[config.mk]
export PLATFORM = asap7
export DESIGN_NAME = error_diffusion_sequencer
export DESIGN_NICKNAME = d
export VERILOG_FILES = /design/src/rtl/error_diffusion_sequencer.sv
export SDC_FILE = /design/constraint.sdc
export NUM_CORES = 1
export LEC_CHECK = 0
export BUFFER_PORTS_ARGS = -buffer_cell BUFx4_ASAP7_75t_R
export CAP_MARGIN = 5
export CORE_AREA = 2 2 11.6 18.9
export CORNER = WC
export CTS_BUF_LIST = BUFx4_ASAP7_75t_R BUFx8_ASAP7_75t_R BUFx16f_ASAP7_75t_R
export CTS_CLUSTER_DIAMETER = 30
export DETAILED_ROUTE_END_ITERATION = 16
export DIE_AREA = 0 0 13.6 20.9
export GPL_ROUTABILITY_DRIVEN = 0
export PLACE_DENSITY_LB_ADDON = 0.2
export SETUP_SLACK_MARGIN = 5.0
export SYNTH_ARGS = -nofsm -noshare
export SYNTH_HDL_FRONTEND = slang
export SYNTH_SLANG_ARGS = --single-unit
[constraint.sdc]
# times in ps, capacitances in fF
create_clock -name clk -period 669 [get_ports clk]
set_clock_uncertainty 15 [all_clocks]
set_input_delay 133.8 -clock clk [delete_from_list [all_inputs] [get_ports clk]]
set_output_delay 133.8 -clock clk [all_outputs]
set_load 2 [all_outputs]
[src/rtl/error_diffusion_sequencer.sv]
// error_diffusion_sequencer: line/frame sequencer feeding an error diffusion kernel from an error line buffer
module error_diffusion_sequencer #(
  parameter int INPUT_BITS  = 8,
  parameter int OUTPUT_BITS = 4,
  parameter int ERROR_BITS  = 9,
  parameter int ADDR_BITS   = 11
) (
  input  logic                   clk,
  input  logic                   rst_n,
  input  logic [ADDR_BITS-1:0]   line_width,
  input  logic                   frame_start,
  input  logic [INPUT_BITS-1:0]  s_pixel,
  input  logic                   s_valid,
  output logic                   s_ready,
  output logic [OUTPUT_BITS-1:0] m_pixel,
  output logic                   m_valid,
  input  logic                   m_ready,
  output logic [INPUT_BITS-1:0]  k_pixel_in,
  output logic [ERROR_BITS-1:0]  k_err_line_buffer_in,
  output logic [ERROR_BITS-1:0]  k_err_left_in,
  output logic [ERROR_BITS-1:0]  k_err_bottom_left_in,
  output logic [ERROR_BITS-1:0]  k_err_bottom_in,
  input  logic [OUTPUT_BITS-1:0] k_pixel_out,
  input  logic [ERROR_BITS-1:0]  k_err_right_out,
  input  logic [ERROR_BITS-1:0]  k_err_bottom_left_out,
  input  logic [ERROR_BITS-1:0]  k_err_bottom_out,
  input  logic [ERROR_BITS-1:0]  k_err_bottom_right_out,
  output logic                   lb_rd_en,
  output logic [ADDR_BITS-1:0]   lb_rd_addr,
  input  logic [ERROR_BITS-1:0]  lb_rd_data,
  output logic                   lb_wr_en,
  output logic [ADDR_BITS-1:0]   lb_wr_addr,
  output logic [ERROR_BITS-1:0]  lb_wr_data,
  output logic                   busy
);
  typedef enum logic [2:0] {IDLE, CLEAR, PREFETCH, RUN, FLUSH} state_t;
  state_t state;
  logic [ADDR_BITS-1:0] x, w;
  logic [ERROR_BITS-1:0] r_left, r_bl, r_b;
  logic last, accept;
  assign last = x == w - ADDR_BITS'(1);
  assign s_ready = state == RUN && (!m_valid || m_ready);
  assign accept = s_valid && s_ready;
  assign busy = state == CLEAR || state == PREFETCH || state == FLUSH;
  assign k_pixel_in = s_pixel;
  assign k_err_line_buffer_in = lb_rd_data;
  assign k_err_left_in = r_left;
  assign k_err_bottom_left_in = r_bl;
  assign k_err_bottom_in = r_b;
  assign lb_rd_en = state == PREFETCH || (accept && !last);
  assign lb_rd_addr = state == PREFETCH ? '0 : x + ADDR_BITS'(1);
  assign lb_wr_en = state == CLEAR || state == FLUSH || (accept && x != '0);
  assign lb_wr_addr = state == CLEAR ? x : state == FLUSH ? w - ADDR_BITS'(1) : x - ADDR_BITS'(1);
  assign lb_wr_data = state == CLEAR ? '0 : state == FLUSH ? r_bl : k_err_bottom_left_out;
  always_ff @(posedge clk or negedge rst_n)
    if (!rst_n) begin
      state   <= IDLE;
      x       <= '0;
      w       <= '0;
      r_left  <= '0;
      r_bl    <= '0;
      r_b     <= '0;
      m_pixel <= '0;
      m_valid <= 1'b0;
    end else begin
      m_valid <= accept || (m_valid && !m_ready);
      if (accept) m_pixel <= k_pixel_out;
      if (frame_start) begin
        state <= CLEAR;
        x     <= '0;
        w     <= line_width;
      end else case (state)
        CLEAR: begin
          x     <= last ? '0 : x + ADDR_BITS'(1);
          state <= last ? PREFETCH : CLEAR;
        end
        PREFETCH: begin
          r_left <= '0;
          r_bl   <= '0;
          r_b    <= '0;
          state  <= RUN;
        end
        RUN: if (accept) begin
          r_left <= k_err_right_out;
          r_bl   <= k_err_bottom_out;
          r_b    <= k_err_bottom_right_out;
          x      <= last ? '0 : x + ADDR_BITS'(1);
          state  <= last ? FLUSH : RUN;
        end
        FLUSH: state <= PREFETCH;
        default: state <= IDLE;
      endcase
    end
endmodule

# == Yosys cells after proc, flatten, opt, wreduce, memory -nomap -nowiden ==
# Index checks and enable logic that the tools add are counted.
# totals
wordCells,59
romBits,0
ff_bits,57
memories,0
latch_bits,0
out_inout_bits,84
ramBits,0
input_bits,73
# op_classes
n_mux,20
eq_ne,7
div_mod_pow,0
n_mul,0
magnitude_cmp,0
add_sub_neg,3
shift,0
bitwise,1
reduce_logical,20
# ops
cell,count
11-bit two-way mux,6
9-bit case mux with 2 select lines,3
9-bit two-way mux,5
11-bit case mux with 2 select lines,1
"11-bit by 1-bit subtractor with 11-bit output, second input constant",2
3-bit case mux with 4 select lines,1
"11-bit by 1-bit adder with 11-bit output, second input constant",1
11-bit == test,1
11-bit nonzero test,1
3-bit two-way mux,3
1-bit logical OR,7
"3-bit by 2-bit == test with 1-bit output, second input constant",2
1-bit logical AND,5
"3-bit by 1-bit == test with 1-bit output, second input constant",1
"3-bit == test, second input constant",1
1-bit zero test,3
"3-bit != test, second input constant",1
3-bit AND reduction,1
3-bit nonzero test,1
2-bit two-way mux,1
"2-bit != test, second input constant",1
2-bit AND reduction,1
2-bit nonzero test,1
1-bit NOT,1

# == Longest topological paths before layout ==
# Gate-level depths: netlist (run 1).
# logic_depth
depth_word,7
depth_mapped,9

# == Worst setup path before layout (run 1) ==
# No wires, ideal clock.
# synth_timing
path_type,flip-flop to output port
from,register w[1]
to,output port lb_rd_en
required_ps,520.2
stages_incl_launch_ff,9
path_buffers,2
arrival_ps,517.4
slack_ps,2.8
path_cell_list,DFFASRHQNx1 -> BUFx6f -> AND4x1 -> BUFx6f -> AND3x1 -> XNOR2x2 -> OR5x1 -> OR3x1 -> AO21x1
# synth_via
elab_chain_cells,5
# synth_rtl
element,line,rtl
start: declaration,38,"logic [ADDR_BITS-1:0] x, w;"
start signal: assignment,71,w <= line_width;
11-bit by 1-bit subtractor with 11-bit output,41,assign last = x == w - ADDR_BITS'(1);
11-bit == test,41,
1-bit zero test,50,assign lb_rd_en = state == PREFETCH || (accept && !last);
1-bit logical AND,50,
1-bit logical OR,50,
end: declaration,28,"output logic lb_rd_en,"
# No other way between the ends.

# == Worst setup path in the final report (run 1) ==
# Same ends and word-level chain as after synthesis.

==> results of run 1 <==
final cells by class:
type | count | area [um2] | area share [%]
multi-input cells | 302 | 31.7 | 39.0
flip-flops and latches | 57 | 21.6 | 26.6
repair buffers | 182 | 17.9 | 22.0
well taps | 124 | 3.62 | 4.45
tie cells | 57 | 2.49 | 3.07
inverters | 55 | 2.42 | 2.98
clock buffers | 13 | 1.40 | 1.72
clock inverters | 3 | 0.190 | 0.233
power breakdown:
part           switching [mW]  total [mW]  internal, mW
Clock                  0.0285      0.0585        0.0300
Sequential            0.00852       0.103        0.0947
Combinational           0.123       0.272         0.148
Total                   0.160       0.433         0.272
kinds of logic after synthesis:
group / after synthesis / synth area share, %
AND/OR/NAND/NOR: 143 / 21.1
adder cells (fa/ha/maj): 1 / 0.211
buffers and inverters: 146 / 15.0
XOR/XNOR: 22 / 5.73
AO/OA/AOI/OAI: 136 / 23.2
flip-flops: 57 / 34.7
other: 1 / 0.0702
cell usage after synthesis:
| library cell | instances |
|---|---|
| BUFx2 | 84 |
| AND2x2 | 46 |
| AO21x1 | 52 |
| OAI21x1 | 7 |
| AOI21x1 | 11 |
| AO31x2 | 1 |
| DFFASRHQNx1 | 57 |
| OR2x2 | 5 |
| OR3x1 | 12 |
| MAJx2 | 1 |
| AO21x2 | 3 |
| AND4x1 | 3 |
| AND5x1 | 2 |
| NAND2x1 | 17 |
| XOR2x2 | 3 |
| BUFx6f | 4 |
| AND5x2 | 1 |
| OR5x1 | 6 |
| AND3x1 | 24 |
| AO32x1 | 33 |
| AO22x1 | 6 |
| NAND3x1 | 1 |
| OA21x2 | 15 |
| OAI22x1 | 1 |
| NOR2x1 | 20 |
| TIEHIx1 | 1 |
| XNOR2x1 | 3 |
| AND4x2 | 1 |
| OA211x2 | 4 |
| AO221x1 | 1 |
| OR4x1 | 5 |
| BUFx3 | 3 |
| XNOR2x2 | 16 |
| INVx1 | 55 |
| AOI211x1 | 1 |
| OA22x2 | 1 |
worst min-delay path by stage:
stage | end | slack [ps] | cells past startpoint
2_1_floorplan | k_err_bottom_in[0]$_DFFE_PN0P_ | 91 | 0
5_1_grt | w[10]$_DFFE_PN0P_ | 60 | 2
4_1_cts | w[4]$_DFFE_PN0P_ | 65 | 2
3_5_place_dp | k_err_bottom_in[0]$_DFFE_PN0P_ | 85 | 2
3_3_place_gp | k_err_bottom_in[1]$_DFFE_PN0P_ | 85 | 2
6_report | w[4]$_DFFE_PN0P_ | 64 | 1
state kept, by name (all words and copies together), names as in the netlist:
| register | cells |
|---|---|
| w | 11 |
| k_err_bottom_in | 9 |
| m_pixel | 4 |
| k_err_left_in | 9 |
| x | 11 |
| k_err_bottom_left_in | 9 |
| state | 3 |
| m_valid | 1 |
metal layers:
| layer | routed length, um | vias up | GRT usage, % |
|---|---|---|---|
| M1 | - | 1927 | - |
| M2 | 494 | 2795 | 12.0 |
| M3 | 907 | 341 | 15.9 |
| M4 | 203 | 109 | 4.48 |
| M5 | 143 | 0 | 4.23 |
| M6 | 0 | 0 | 0 |
| M7 | 0 | - | 0 |
timing repair:
action / in CTS / in global routing
pin swaps: 9 / 16
gates resized for setup: 31 / 14
setup buffers: 24 / 7
setup endpoints to repair: 20 / 17
==> flow_summary.html, run 1 <==
<table>
<tr><th>Metric</th><th>Value</th></tr>
<tr><th colspan="2">Floorplanning</th></tr>
<tr><td>Horiz. Die Dim</td><td>13.6 um</td></tr>
<tr><td>Std-Cell Core Area</td><td>159 um2</td></tr>
<tr><td>Initial cell density of the core</td><td>39.2%</td></tr>
<tr><td>Die Y</td><td>20.9 um</td></tr>
<tr><td>IO Count</td><td>157</td></tr>
<tr><td>Floorplan die area</td><td>284 um2</td></tr>
<tr><td>Count of standard-cell rows</td><td>62</td></tr>
<tr><th colspan="2">CTS</th></tr>
<tr><td>Clock slew at reported path FFs</td><td>29 ps</td></tr>
<tr><td>Clock Tree Root</td><td>BUFx4</td></tr>
<tr><td>Deepest level of the CTS H-tree</td><td>3</td></tr>
<tr><td>CTS buffer count</td><td>9</td></tr>
<tr><td>CTS Sinks</td><td>57</td></tr>
<tr><td>Post-CTS Hold Buffers</td><td>0</td></tr>
<tr><td>Clock tree from TritonCTS</td><td>built</td></tr>
<tr><td>Clk Latency, worst-skew pair</td><td>90 ps</td></tr>
<tr><td>Clk buf depth</td><td>2</td></tr>
<tr><th colspan="2">Worst setup path</th></tr>
<tr><td>Crit path arrival time</td><td>580 ps</td></tr>
<tr><td>Family of cells with the greatest summed delay on the critical path</td><td>simple AND/OR/NAND/NOR gates</td></tr>
<tr><td>Count of cell instances traversed by the critical path</td><td>9</td></tr>
<tr><td>Last element of the critical path</td><td>lb_rd_en</td></tr>
<tr><td>Worst EP required</td><td>520 ps</td></tr>
<tr><td>Maximum fanout count along the critical path</td><td>5</td></tr>
<tr><td>CP Launch Type</td><td>register</td></tr>
<tr><td>Worst-path cell chain</td><td>BUFx6f -&gt; BUFx6f -&gt; XOR2x2 -&gt; OR3x1 -&gt; AO31x2 -&gt; OR5x1 -&gt; OR3x1 -&gt; AO21x1 -&gt; BUFx6f</td></tr>
<tr><td>Crit Path Class</td><td>register to output pin</td></tr>
<tr><td>End of the worst register-to-register path</td><td>x[4]$_DFFE_PN0P_</td></tr>
<tr><td>Number of cells traversed by the worst register-to-register path</td><td>9</td></tr>
<tr><td>CP endpoint kind</td><td>output pin</td></tr>
<tr><td>Slowest stage delay, CP</td><td>104 ps</td></tr>
<tr><td>Launch instance of the worst register-to-register path</td><td>w[2]$_DFFE_PN0P_</td></tr>
<tr><td>Source of the critical timing path</td><td>w[1]$_DFFE_PN0P_</td></tr>
<tr><td>Highest-delay cell along the critical path</td><td>DFFASRHQNx1</td></tr>
<tr><td>Count of buffer and inverter cells on the critical path</td><td>3</td></tr>
<tr><td>Most prevalent standard cell on the critical path</td><td>BUFx6f</td></tr>
<tr><td>R2r setup slk</td><td>72 ps</td></tr>
<tr><th colspan="2">Finish</th></tr>
<tr><td>Non-filler cells, final</td><td>793</td></tr>
<tr><td>Post-route design area</td><td>81.3 um2</td></tr>
<tr><td>Leading cell types in the layout, fill and taps excluded</td><td>125 x BUFx4, 57 x DFFASRHQNx1, 57 x TIEHIx1</td></tr>
<tr><td>Net count, final</td><td>737</td></tr>
<tr><td>Growth of design area from synthesis to finish</td><td>30.4%</td></tr>
<tr><td>Layout filler cell count</td><td>868</td></tr>
<tr><td>Post-layout utilization of the core</td><td>51.1%</td></tr>
<tr><td>Fraction of final layout cells with drive strength greater than 1</td><td>45.4%</td></tr>
<tr><td>Leading cell type in the layout, fill and taps excluded</td><td>BUFx4</td></tr>
<tr><td>Antenna fix cells</td><td>0</td></tr>
<tr><th colspan="2">Global routing</th></tr>
<tr><td>Global-route usage over all layers</td><td>7.51%</td></tr>
<tr><td>First-pass GRT wire length</td><td>2650 um</td></tr>
<tr><td>Number of global-route vias before repair</td><td>4984</td></tr>
<tr><td>Total congestion overflow</td><td>0</td></tr>
<tr><td>Maximum number of pins on one net before global-route repair</td><td>58</td></tr>
<tr><th colspan="2">Route</th></tr>
<tr><td>Router iterations before antenna repair</td><td>4</td></tr>
<tr><td>Routed WL</td><td>1750 um</td></tr>
<tr><td>Via count</td><td>5172</td></tr>
<tr><td>DRT iter0 DRCs</td><td>126</td></tr>
<tr><td>Detail-routed via count per cell</td><td>6.52</td></tr>
<tr><td>Routed wirelength normalized by instance count</td><td>2.20 um</td></tr>
<tr><td>Post-route DRC violation count</td><td>0</td></tr>
<tr><td>Number of nets with antenna violations after detailed routing</td><td>0</td></tr>
<tr><th colspan="2">Place</th></tr>
<tr><td>Placement Cell Area</td><td>76.3 um2</td></tr>
<tr><td>I/O Buffers</td><td>122</td></tr>
<tr><td>DP HPWL</td><td>1380 um</td></tr>
<tr><td>Number of placed instances, taps included</td><td>749</td></tr>
<tr><td>Minimum setup slack after placement</td><td>8.18 ps</td></tr>
<tr><th colspan="2">Job</th></tr>
<tr><td>Max-capacitance violation count</td><td>0</td></tr>
<tr><th colspan="2">Timing</th></tr>
<tr><td>Final critical-path setup slack</td><td>-59.3 ps</td></tr>
<tr><td>Final Hold Slack</td><td>64.5 ps</td></tr>
<tr><td>Unrepaired setup endpoints after global routing</td><td>yes</td></tr>
<tr><td>Number of endpoints failing setup at the final stage</td><td>7</td></tr>
<tr><td>Relative slew slack</td><td>25.9%</td></tr>
<tr><td>Fin. max-slew vios</td><td>0</td></tr>
<tr><td>Share of the cycle needed by the critical path after routing</td><td>109%</td></tr>
<tr><td>Pin slew with the least headroom to its limit</td><td>237 ps</td></tr>
<tr><td>Final Critical Period</td><td>728 ps</td></tr>
<tr><td>Total negative slack for setup checks</td><td>-153 ps</td></tr>
<tr><td>Fmax achieved</td><td>1370 MHz</td></tr>
<tr><td>Count of endpoints failing hold in the final timing report</td><td>0</td></tr>
<tr><th colspan="2">Power and ir drop</th></tr>
<tr><td>Worst IR drop on VDD</td><td>0.00195 V</td></tr>
<tr><td>Leakage</td><td>990 nW</td></tr>
<tr><td>Final Power</td><td>433 uW</td></tr>
<tr><td>Power per cell area</td><td>5330 mW/mm2</td></tr>
<tr><th colspan="2">Synthesis</th></tr>
<tr><td>Mean Syn Cell Area</td><td>0.123 um2</td></tr>
<tr><td>Number of library cell types mapped by synthesis</td><td>36</td></tr>
<tr><td>Seq/Total Area, Yosys</td><td>34.7%</td></tr>
<tr><td>Instance count of the mapped netlist</td><td>506</td></tr>
<tr><td>Count of state elements after synthesis</td><td>57</td></tr>
<tr><td>Synthesis Warnings</td><td>1</td></tr>
<tr><td>Cell Area, Synth</td><td>62.3 um2</td></tr>
<tr><td>Post-synthesis cell type with the largest combined area</td><td>DFFASRHQNx1</td></tr>
<tr><td>Area contributors post-synth</td><td>DFFASRHQNx1 35%, BUFx2 9.8%, AO21x1 7.3%</td></tr>
<tr><td>Portion of synthesized cell area occupied by the leading cell type</td><td>34.7%</td></tr>
<tr><th colspan="2">Hold path</th></tr>
<tr><td>HP Class</td><td>input port to asynchronous set/reset pin</td></tr>
<tr><th colspan="2">Run status</th></tr>
<tr><td>Failing checks</td><td>setup timing</td></tr>
<tr><td>Outcome</td><td>finished, violations left</td></tr>
</table>
No activity file was read; power rests on OpenSTA's default activity.
==> inputs of run 2 (changes only) <==
- clock period: 669 -> 946 ps (I/O delays scaled with it)
==> flow_summary.html, run 2 (same netlist as run 1, synthesis figures left out) <==
<table>
<tr><th>Metric</th><th>Value</th></tr>
<tr><th colspan="2">Worst setup path</th></tr>
<tr><td>Crit Path Class</td><td>register to output pin</td></tr>
<tr><td>CP Launch Type</td><td>register</td></tr>
<tr><td>CP endpoint kind</td><td>output pin</td></tr>
<tr><td>Number of cells traversed by the worst register-to-register path</td><td>7</td></tr>
<tr><td>End of the worst register-to-register path</td><td>x[6]$_DFFE_PN0P_</td></tr>
<tr><td>Worst EP required</td><td>742 ps</td></tr>
<tr><td>Most prevalent standard cell on the critical path</td><td>AND3x1</td></tr>
<tr><td>Crit path arrival time</td><td>708 ps</td></tr>
<tr><td>Maximum fanout count along the critical path</td><td>8</td></tr>
<tr><td>Highest-delay cell along the critical path</td><td>DFFASRHQNx1</td></tr>
<tr><td>R2r setup slk</td><td>292 ps</td></tr>
<tr><td>Launch instance of the worst register-to-register path</td><td>w[2]$_DFFE_PN0P_</td></tr>
<tr><td>Worst-path cell chain</td><td>AND3x1 -&gt; AND3x1 -&gt; XNOR2x2 -&gt; OR5x1 -&gt; OR3x1 -&gt; AO21x1 -&gt; BUFx4</td></tr>
<tr><td>Source of the critical timing path</td><td>w[4]$_DFFE_PN0P_</td></tr>
<tr><td>Last element of the critical path</td><td>lb_rd_en</td></tr>
<tr><td>Slowest stage delay, CP</td><td>134 ps</td></tr>
<tr><th colspan="2">Timing</th></tr>
<tr><td>Count of endpoints failing hold in the final timing report</td><td>0</td></tr>
<tr><td>Relative slew slack</td><td>21.2%</td></tr>
<tr><td>Unrepaired setup endpoints after global routing</td><td>no</td></tr>
<tr><td>Final Critical Period</td><td>913 ps</td></tr>
<tr><td>Pin slew with the least headroom to its limit</td><td>252 ps</td></tr>
<tr><td>Fin. max-slew vios</td><td>0</td></tr>
<tr><td>Fmax achieved</td><td>1100 MHz</td></tr>
<tr><td>Number of endpoints failing setup at the final stage</td><td>0</td></tr>
<tr><td>Share of the cycle needed by the critical path after routing</td><td>96.5%</td></tr>
<tr><td>Total negative slack for setup checks</td><td>0 ps</td></tr>
<tr><th colspan="2">CTS</th></tr>
<tr><td>Clk buf depth</td><td>2</td></tr>
<tr><td>Clock tree from TritonCTS</td><td>built</td></tr>
<tr><td>Clk Latency, worst-skew pair</td><td>89 ps</td></tr>
<tr><td>Clock slew at reported path FFs</td><td>31 ps</td></tr>
<tr><td>CTS Sinks</td><td>57</td></tr>
<tr><td>Clock Tree Root</td><td>BUFx4</td></tr>
<tr><td>Post-CTS Hold Buffers</td><td>0</td></tr>
<tr><td>Deepest level of the CTS H-tree</td><td>3</td></tr>
<tr><td>CTS buffer count</td><td>9</td></tr>
<tr><th colspan="2">Power and ir drop</th></tr>
<tr><td>Leakage</td><td>878 nW</td></tr>
<tr><td>Power per cell area</td><td>3800 mW/mm2</td></tr>
<tr><td>Worst IR drop on VDD</td><td>0.00147 V</td></tr>
<tr><th colspan="2">Finish</th></tr>
<tr><td>Non-filler cells, final</td><td>740</td></tr>
<tr><td>Fraction of final layout cells with drive strength greater than 1</td><td>39.4%</td></tr>
<tr><td>Antenna fix cells</td><td>0</td></tr>
<tr><td>Net count, final</td><td>684</td></tr>
<tr><td>Register cell area after layout</td><td>21.6 um2</td></tr>
<tr><td>Multi-input combinational cell area</td><td>31.3 um2</td></tr>
<tr><td>Post-layout utilization of the core</td><td>47.8%</td></tr>
<tr><td>Post-route design area</td><td>76.1 um2</td></tr>
<tr><td>Leading cell types in the layout, fill and taps excluded</td><td>134 x BUFx4, 57 x DFFASRHQNx1, 57 x TIEHIx1</td></tr>
<tr><td>Layout filler cell count</td><td>889</td></tr>
<tr><td>Leading cell type in the layout, fill and taps excluded</td><td>BUFx4</td></tr>
<tr><td>Growth of design area from synthesis to finish</td><td>22.1%</td></tr>
<tr><td>Largest registers</td><td>w (11), x (11)</td></tr>
<tr><th colspan="2">Floorplanning</th></tr>
<tr><td>Horiz. Die Dim</td><td>13.6 um</td></tr>
<tr><td>Std-Cell Core Area</td><td>159 um2</td></tr>
<tr><td>IO Count</td><td>157</td></tr>
<tr><td>Count of standard-cell rows</td><td>62</td></tr>
<tr><td>Initial cell density of the core</td><td>39.2%</td></tr>
<tr><td>Die Y</td><td>20.9 um</td></tr>
<tr><td>Floorplan die area</td><td>284 um2</td></tr>
<tr><th colspan="2">Global routing</th></tr>
<tr><td>Number of global-route vias before repair</td><td>4689</td></tr>
<tr><td>Maximum number of pins on one net before global-route repair</td><td>58</td></tr>
<tr><td>Total congestion overflow</td><td>0</td></tr>
<tr><td>Global-route usage over all layers</td><td>7.06%</td></tr>
<tr><td>First-pass GRT wire length</td><td>2520 um</td></tr>
<tr><th colspan="2">Place</th></tr>
<tr><td>Placement Cell Area</td><td>74.4 um2</td></tr>
<tr><td>I/O Buffers</td><td>122</td></tr>
<tr><td>DP HPWL</td><td>1310 um</td></tr>
<tr><td>Number of placed instances, taps included</td><td>724</td></tr>
<tr><th colspan="2">Run status</th></tr>
<tr><td>Outcome</td><td>complete, no violations</td></tr>
<tr><th colspan="2">Route</th></tr>
<tr><td>Number of nets with antenna violations after detailed routing</td><td>0</td></tr>
<tr><td>Post-route DRC violation count</td><td>0</td></tr>
<tr><td>Router iterations before antenna repair</td><td>4</td></tr>
<tr><td>DRT iter0 DRCs</td><td>72</td></tr>
<tr><td>Routed WL</td><td>1650 um</td></tr>
<tr><td>Via count</td><td>4792</td></tr>
<tr><td>Detail-routed via count per cell</td><td>6.48</td></tr>
<tr><td>Routed wirelength normalized by instance count</td><td>2.23 um</td></tr>
<tr><th colspan="2">Hold path</th></tr>
<tr><td>Hold depth</td><td>2</td></tr>
<tr><td>HP Class</td><td>register to register</td></tr>
<tr><th colspan="2">Job</th></tr>
<tr><td>Max-capacitance violation count</td><td>0</td></tr>
</table>
## run 2: worst min path at each step
stage,startpoint,endpoint,slack [ps]
after CTS,k_err_bottom_in[3]$_DFFE_PN0P_,k_err_bottom_in[3]$_DFFE_PN0P_,86
after global routing,k_err_bottom_in[0]$_DFFE_PN0P_,k_err_bottom_in[0]$_DFFE_PN0P_,88
after detailed placement,k_err_left_in[3]$_DFFE_PN0P_,k_err_left_in[3]$_DFFE_PN0P_,86
after global placement,k_err_left_in[0]$_DFFE_PN0P_,k_err_left_in[0]$_DFFE_PN0P_,84
final,k_err_left_in[2]$_DFFE_PN0P_,k_err_left_in[2]$_DFFE_PN0P_,84
after floorplan,m_pixel[0]$_DFFE_PN0P_,m_pixel[0]$_DFFE_PN0P_,98
## run 2: stage by stage
stage                     power [mW]  setup slack, ps  hold slack (ps)
after floorplan                0.201              224             97.7
after global routing           0.303             8.46             87.6
final                          0.289             33.4             84.4
after global placement         0.248              122             84.4
after CTS                      0.293             9.40             85.7
after detailed placement       0.249              113             85.5
## run 2: per-layer routing
metal	GRT usage (%)	up-vias	routed length (um)
M6	0	0	0
M7	0	-	0
M3	15.4	300	862
M4	4.14	92	195
M1	-	1824	-
M2	11.7	2576	486
M5	3.09	0	106
## run 2: layout make-up
type | instances | area share (%)
multi-input combinational | 302 | 41.1
sequential | 57 | 28.4
timing repair buffer | 129 | 17.0
tap | 124 | 4.75
tie | 57 | 3.28
inverter | 55 | 3.16
clock buffer | 14 | 2.07
clock inverter | 2 | 0.192
## run 2: worst max-delay path, delay by kind of cell, from the launching register on
family                    cells  cell delay [ps]
and+or+nand+nor               4              326
DFF                           1              134
xor gates and xnor gates      1               70
AOI/OAI and AO/OA             1               43
buffers and inverters         1               43
## run 2: power by group
group / internal (mW) / switching [mW]
sequential: 0.0670 / 0.00921
clock: 0.0238 / 0.0198
combinational: 0.0910 / 0.0777
## run 2: what timing repair did
action | in CTS | in global routing
gates resized for setup | 0 | 1
endpoints found under the setup margin | 0 | 1
setup buffers | 0 | 0
==> inputs of run 3 (changes only) <==
- ABC_AREA: default -> 1
- CORE_AREA: 2 2 11.6 18.9 -> 2 2 11.7 19
- CTS_CLUSTER_SIZE: default -> 40
- DIE_AREA: 0 0 13.6 20.9 -> 0 0 13.7 21
==> flow_summary.html, run 3 <==
<table>
<tr><th>Metric</th><th>Value</th></tr>
<tr><th colspan="2">Worst setup path</th></tr>
<tr><td>Last element of the critical path</td><td>lb_rd_en</td></tr>
<tr><td>R2r setup slk</td><td>225 ps</td></tr>
<tr><td>End of the worst register-to-register path</td><td>x[7]$_DFFE_PN0P_</td></tr>
<tr><td>Crit path arrival time</td><td>671 ps</td></tr>
<tr><td>Source of the critical timing path</td><td>w[0]$_DFFE_PN0P_</td></tr>
<tr><td>Worst EP required</td><td>742 ps</td></tr>
<tr><td>CP Launch Type</td><td>register</td></tr>
<tr><td>Launch instance of the worst register-to-register path</td><td>state[2]$_DFFE_PN0P_</td></tr>
<tr><td>Crit Path Class</td><td>register to output pin</td></tr>
<tr><td>CP endpoint kind</td><td>output pin</td></tr>
<tr><td>Maximum fanout count along the critical path</td><td>9</td></tr>
<tr><td>Number of cells traversed by the worst register-to-register path</td><td>11</td></tr>
<tr><th colspan="2">Place</th></tr>
<tr><td>Minimum setup slack after placement</td><td>177 ps</td></tr>
<tr><td>I/O Buffers</td><td>122</td></tr>
<tr><td>DP HPWL</td><td>1320 um</td></tr>
<tr><th colspan="2">Synthesis</th></tr>
<tr><td>Portion of synthesized cell area occupied by the leading cell type</td><td>33.9%</td></tr>
<tr><td>Seq/Total Area, Yosys</td><td>33.9%</td></tr>
<tr><td>Synthesis Warnings</td><td>1</td></tr>
<tr><td>Instance count of the mapped netlist</td><td>518</td></tr>
<tr><td>Post-synthesis cell type with the largest combined area</td><td>DFFASRHQNx1</td></tr>
<tr><td>Cell Area, Synth</td><td>63.7 um2</td></tr>
<tr><td>Area contributors post-synth</td><td>DFFASRHQNx1 34%, BUFx2 7.7%, NAND2x1 6.9%</td></tr>
<tr><td>Number of library cell types mapped by synthesis</td><td>31</td></tr>
<tr><td>Most common cell in the netlist</td><td>INVx1</td></tr>
<tr><td>Most frequently used flop master after synthesis</td><td>DFFASRHQNx1</td></tr>
<tr><td>Mean Syn Cell Area</td><td>0.123 um2</td></tr>
<tr><td>Commonest cells in the netlist</td><td>75 x INVx1, 67 x BUFx2, 57 x DFFASRHQNx1</td></tr>
<tr><td>Share of flip-flops with an asynchronous set or reset after synthesis</td><td>100%</td></tr>
<tr><td>Count of state elements after synthesis</td><td>57</td></tr>
<tr><th colspan="2">Power and ir drop</th></tr>
<tr><td>Final Power</td><td>205 uW</td></tr>
<tr><td>Logic pwr share</td><td>45.2%</td></tr>
<tr><td>Power share of the sequential group</td><td>33.4%</td></tr>
<tr><td>Switching Share</td><td>38.1%</td></tr>
<tr><td>Worst IR drop on VDD</td><td>0.000773 V</td></tr>
<tr><td>Leakage</td><td>923 nW</td></tr>
<tr><td>Fraction of power consumed by the clock network</td><td>21.3%</td></tr>
<tr><td>Power per cell area</td><td>2600 mW/mm2</td></tr>
<tr><td>Cell Int Power</td><td>126 uW</td></tr>
<tr><td>Switching pwr</td><td>77.9 uW</td></tr>
<tr><th colspan="2">CTS</th></tr>
<tr><td>Clock Tree Root</td><td>BUFx4</td></tr>
<tr><td>Clock slew at reported path FFs</td><td>38 ps</td></tr>
<tr><td>CTS buffer count</td><td>9</td></tr>
<tr><td>Clk Latency, worst-skew pair</td><td>92 ps</td></tr>
<tr><td>Clock tree from TritonCTS</td><td>built</td></tr>
<tr><td>Clk buf depth</td><td>2</td></tr>
<tr><td>Deepest level of the CTS H-tree</td><td>3</td></tr>
<tr><td>CTS Sinks</td><td>57</td></tr>
<tr><td>Post_cts resized</td><td>0</td></tr>
<tr><td>Post-CTS Hold Buffers</td><td>0</td></tr>
<tr><td>Number of buffers inserted to repair setup after CTS</td><td>0</td></tr>
<tr><th colspan="2">Global routing</th></tr>
<tr><td>Maximum number of pins on one net before global-route repair</td><td>58</td></tr>
<tr><td>Number of global-route vias before repair</td><td>4804</td></tr>
<tr><td>Global-route usage over all layers</td><td>6.82%</td></tr>
<tr><td>First-pass GRT wire length</td><td>2500 um</td></tr>
<tr><td>Total congestion overflow</td><td>0</td></tr>
<tr><th colspan="2">Timing</th></tr>
<tr><td>Final Critical Period</td><td>875 ps</td></tr>
<tr><td>Final critical-path setup slack</td><td>70.9 ps</td></tr>
<tr><td>Relative slew slack</td><td>23.3%</td></tr>
<tr><td>Number of endpoints failing setup at the final stage</td><td>0</td></tr>
<tr><td>Total negative slack for setup checks</td><td>0 ps</td></tr>
<tr><td>Pin slew with the least headroom to its limit</td><td>245 ps</td></tr>
<tr><td>Fmax achieved</td><td>1140 MHz</td></tr>
<tr><td>Unrepaired setup endpoints after global routing</td><td>no</td></tr>
<tr><td>Share of the cycle needed by the critical path after routing</td><td>92.5%</td></tr>
<tr><td>Count of endpoints failing hold in the final timing report</td><td>0</td></tr>
<tr><td>Fin. max-slew vios</td><td>0</td></tr>
<tr><th colspan="2">Route</th></tr>
<tr><td>Number of nets with antenna violations after detailed routing</td><td>0</td></tr>
<tr><td>Router iterations before antenna repair</td><td>4</td></tr>
<tr><td>Detail-routed via count per cell</td><td>6.23</td></tr>
<tr><td>Post-route DRC violation count</td><td>0</td></tr>
<tr><td>Routed length on M2</td><td>447 um</td></tr>
<tr><td>Routed length on M3</td><td>873 um</td></tr>
<tr><td>Routed WL</td><td>1610 um</td></tr>
<tr><td>M4 wire len</td><td>129 um</td></tr>
<tr><td>Via count</td><td>4771</td></tr>
<tr><td>DRT iter0 DRCs</td><td>138</td></tr>
<tr><td>Routed wirelength normalized by instance count</td><td>2.11 um</td></tr>
<tr><th colspan="2">Floorplanning</th></tr>
<tr><td>IO Count</td><td>157</td></tr>
<tr><td>Horiz. Die Dim</td><td>13.7 um</td></tr>
<tr><td>Floorplan die area</td><td>288 um2</td></tr>
<tr><td>Std-Cell Core Area</td><td>161 um2</td></tr>
<tr><td>Initial cell density of the core</td><td>39.6%</td></tr>
<tr><td>Die Y</td><td>21 um</td></tr>
<tr><td>Count of standard-cell rows</td><td>62</td></tr>
<tr><th colspan="2">Finish</th></tr>
<tr><td>Growth of design area from synthesis to finish</td><td>23.4%</td></tr>
<tr><td>Fraction of final layout cells with drive strength greater than 1</td><td>33.8%</td></tr>
<tr><td>Leading cell type in the layout, fill and taps excluded</td><td>BUFx4</td></tr>
<tr><td>Net count, final</td><td>710</td></tr>
<tr><td>Antenna fix cells</td><td>0</td></tr>
<tr><td>Leading cell types in the layout, fill and taps excluded</td><td>131 x BUFx4, 75 x INVx1, 57 x DFFASRHQNx1, 57 x TIEHIx1, 50 x NAND2x1</td></tr>
<tr><td>Largest registers</td><td>w (11), x (11)</td></tr>
<tr><th colspan="2">Hold path</th></tr>
<tr><td>HP Class</td><td>register to register</td></tr>
<tr><th colspan="2">Run status</th></tr>
<tr><td>Outcome</td><td>complete, no violations</td></tr>
<tr><th colspan="2">Job</th></tr>
<tr><td>Max-capacitance violation count</td><td>0</td></tr>
</table>
## run 3: area by class of cell
type / instances / area [um2]
fillers: 898 / 82.2
multi-input cells: 310 / 32.7
flip-flops and latches: 57 / 21.6
repair buffers: 127 / 12.8
well taps: 124 / 3.62
inverters: 75 / 3.28
tie cells: 57 / 2.49
clock inverters: 7 / 1.18
clock buffers: 9 / 0.919
## run 3: cells by family after synthesis
| group | count (synthesis) | synth area share (%) |
|---|---|---|
| buf+inv | 150 | 14.7 |
| flops | 57 | 33.9 |
| compound gates | 137 | 23.0 |
| xor+xnor | 15 | 3.77 |
| other cells | 1 | 0.0686 |
| simple gates | 158 | 24.6 |
## run 3: critical path, stage by stage, from the launching register on
cell,delay [ps]
DFFASRHQNx1,154
NAND2x2,61
NOR2x2,44
NAND2x2,42
NOR2x2,25
NAND2x2,33
OAI21x1,29
AOI21x1,33
OAI21x1,28
INVx1,27
NAND2x2,22
AO21x1,35
BUFx4,42
## run 3: power by group through the flow
stage          Clock (mW)  Combinational, mW  Sequential [mW]
3_3_place_gp            0             0.0930           0.0696
4_1_cts            0.0445             0.0938           0.0686
3_5_place_dp            0             0.0933           0.0699
6_report           0.0437             0.0926           0.0684
2_1_floorplan           0             0.0700           0.0676
5_1_grt            0.0467             0.0978           0.0692
## run 3: metrics by stage
stage | instances | area [um2] | hold slack (ps) | util (%)
finish | 766 | 78.7 | 84.2 | 48.9
global route | 766 | 78.7 | 88.3 | 48.9
CTS | 766 | 78.7 | 84.8 | 48.9
detailed placement | 750 | 76.6 | 85.5 | 47.6
global placement | 750 | 76.6 | 84.0 | 47.6
floorplan | 574 | 66.2 | 97.7 | -
## run 3: worst min path at each step
stage               slack (ps)  depth (start not counted)                             end                      startpoint
finish                      84                          2    k_err_left_in[6]$_DFFE_PN0P_    k_err_left_in[6]$_DFFE_PN0P_
global route                88                          2  k_err_bottom_in[8]$_DFFE_PN0P_  k_err_bottom_in[8]$_DFFE_PN0P_
CTS                         85                          2    k_err_left_in[6]$_DFFE_PN0P_    k_err_left_in[6]$_DFFE_PN0P_
detailed placement          86                          2    k_err_left_in[2]$_DFFE_PN0P_    k_err_left_in[2]$_DFFE_PN0P_
global placement            84                          2    k_err_left_in[5]$_DFFE_PN0P_    k_err_left_in[5]$_DFFE_PN0P_
floorplan                   98                          2          m_pixel[0]$_DFFE_PN0P_          m_pixel[0]$_DFFE_PN0P_
## run 3: routing by layer
layer | track usage (%) | part of all wire [%] | vias up
M7 | 0 | 0 | -
M6 | 0.0211 | 0 | 0
M5 | 4.25 | 10 | 2
M4 | 2.81 | 8.0 | 131
M3 | 15.5 | 54 | 230
M2 | 10.6 | 28 | 2593
M1 | - | - | 1815
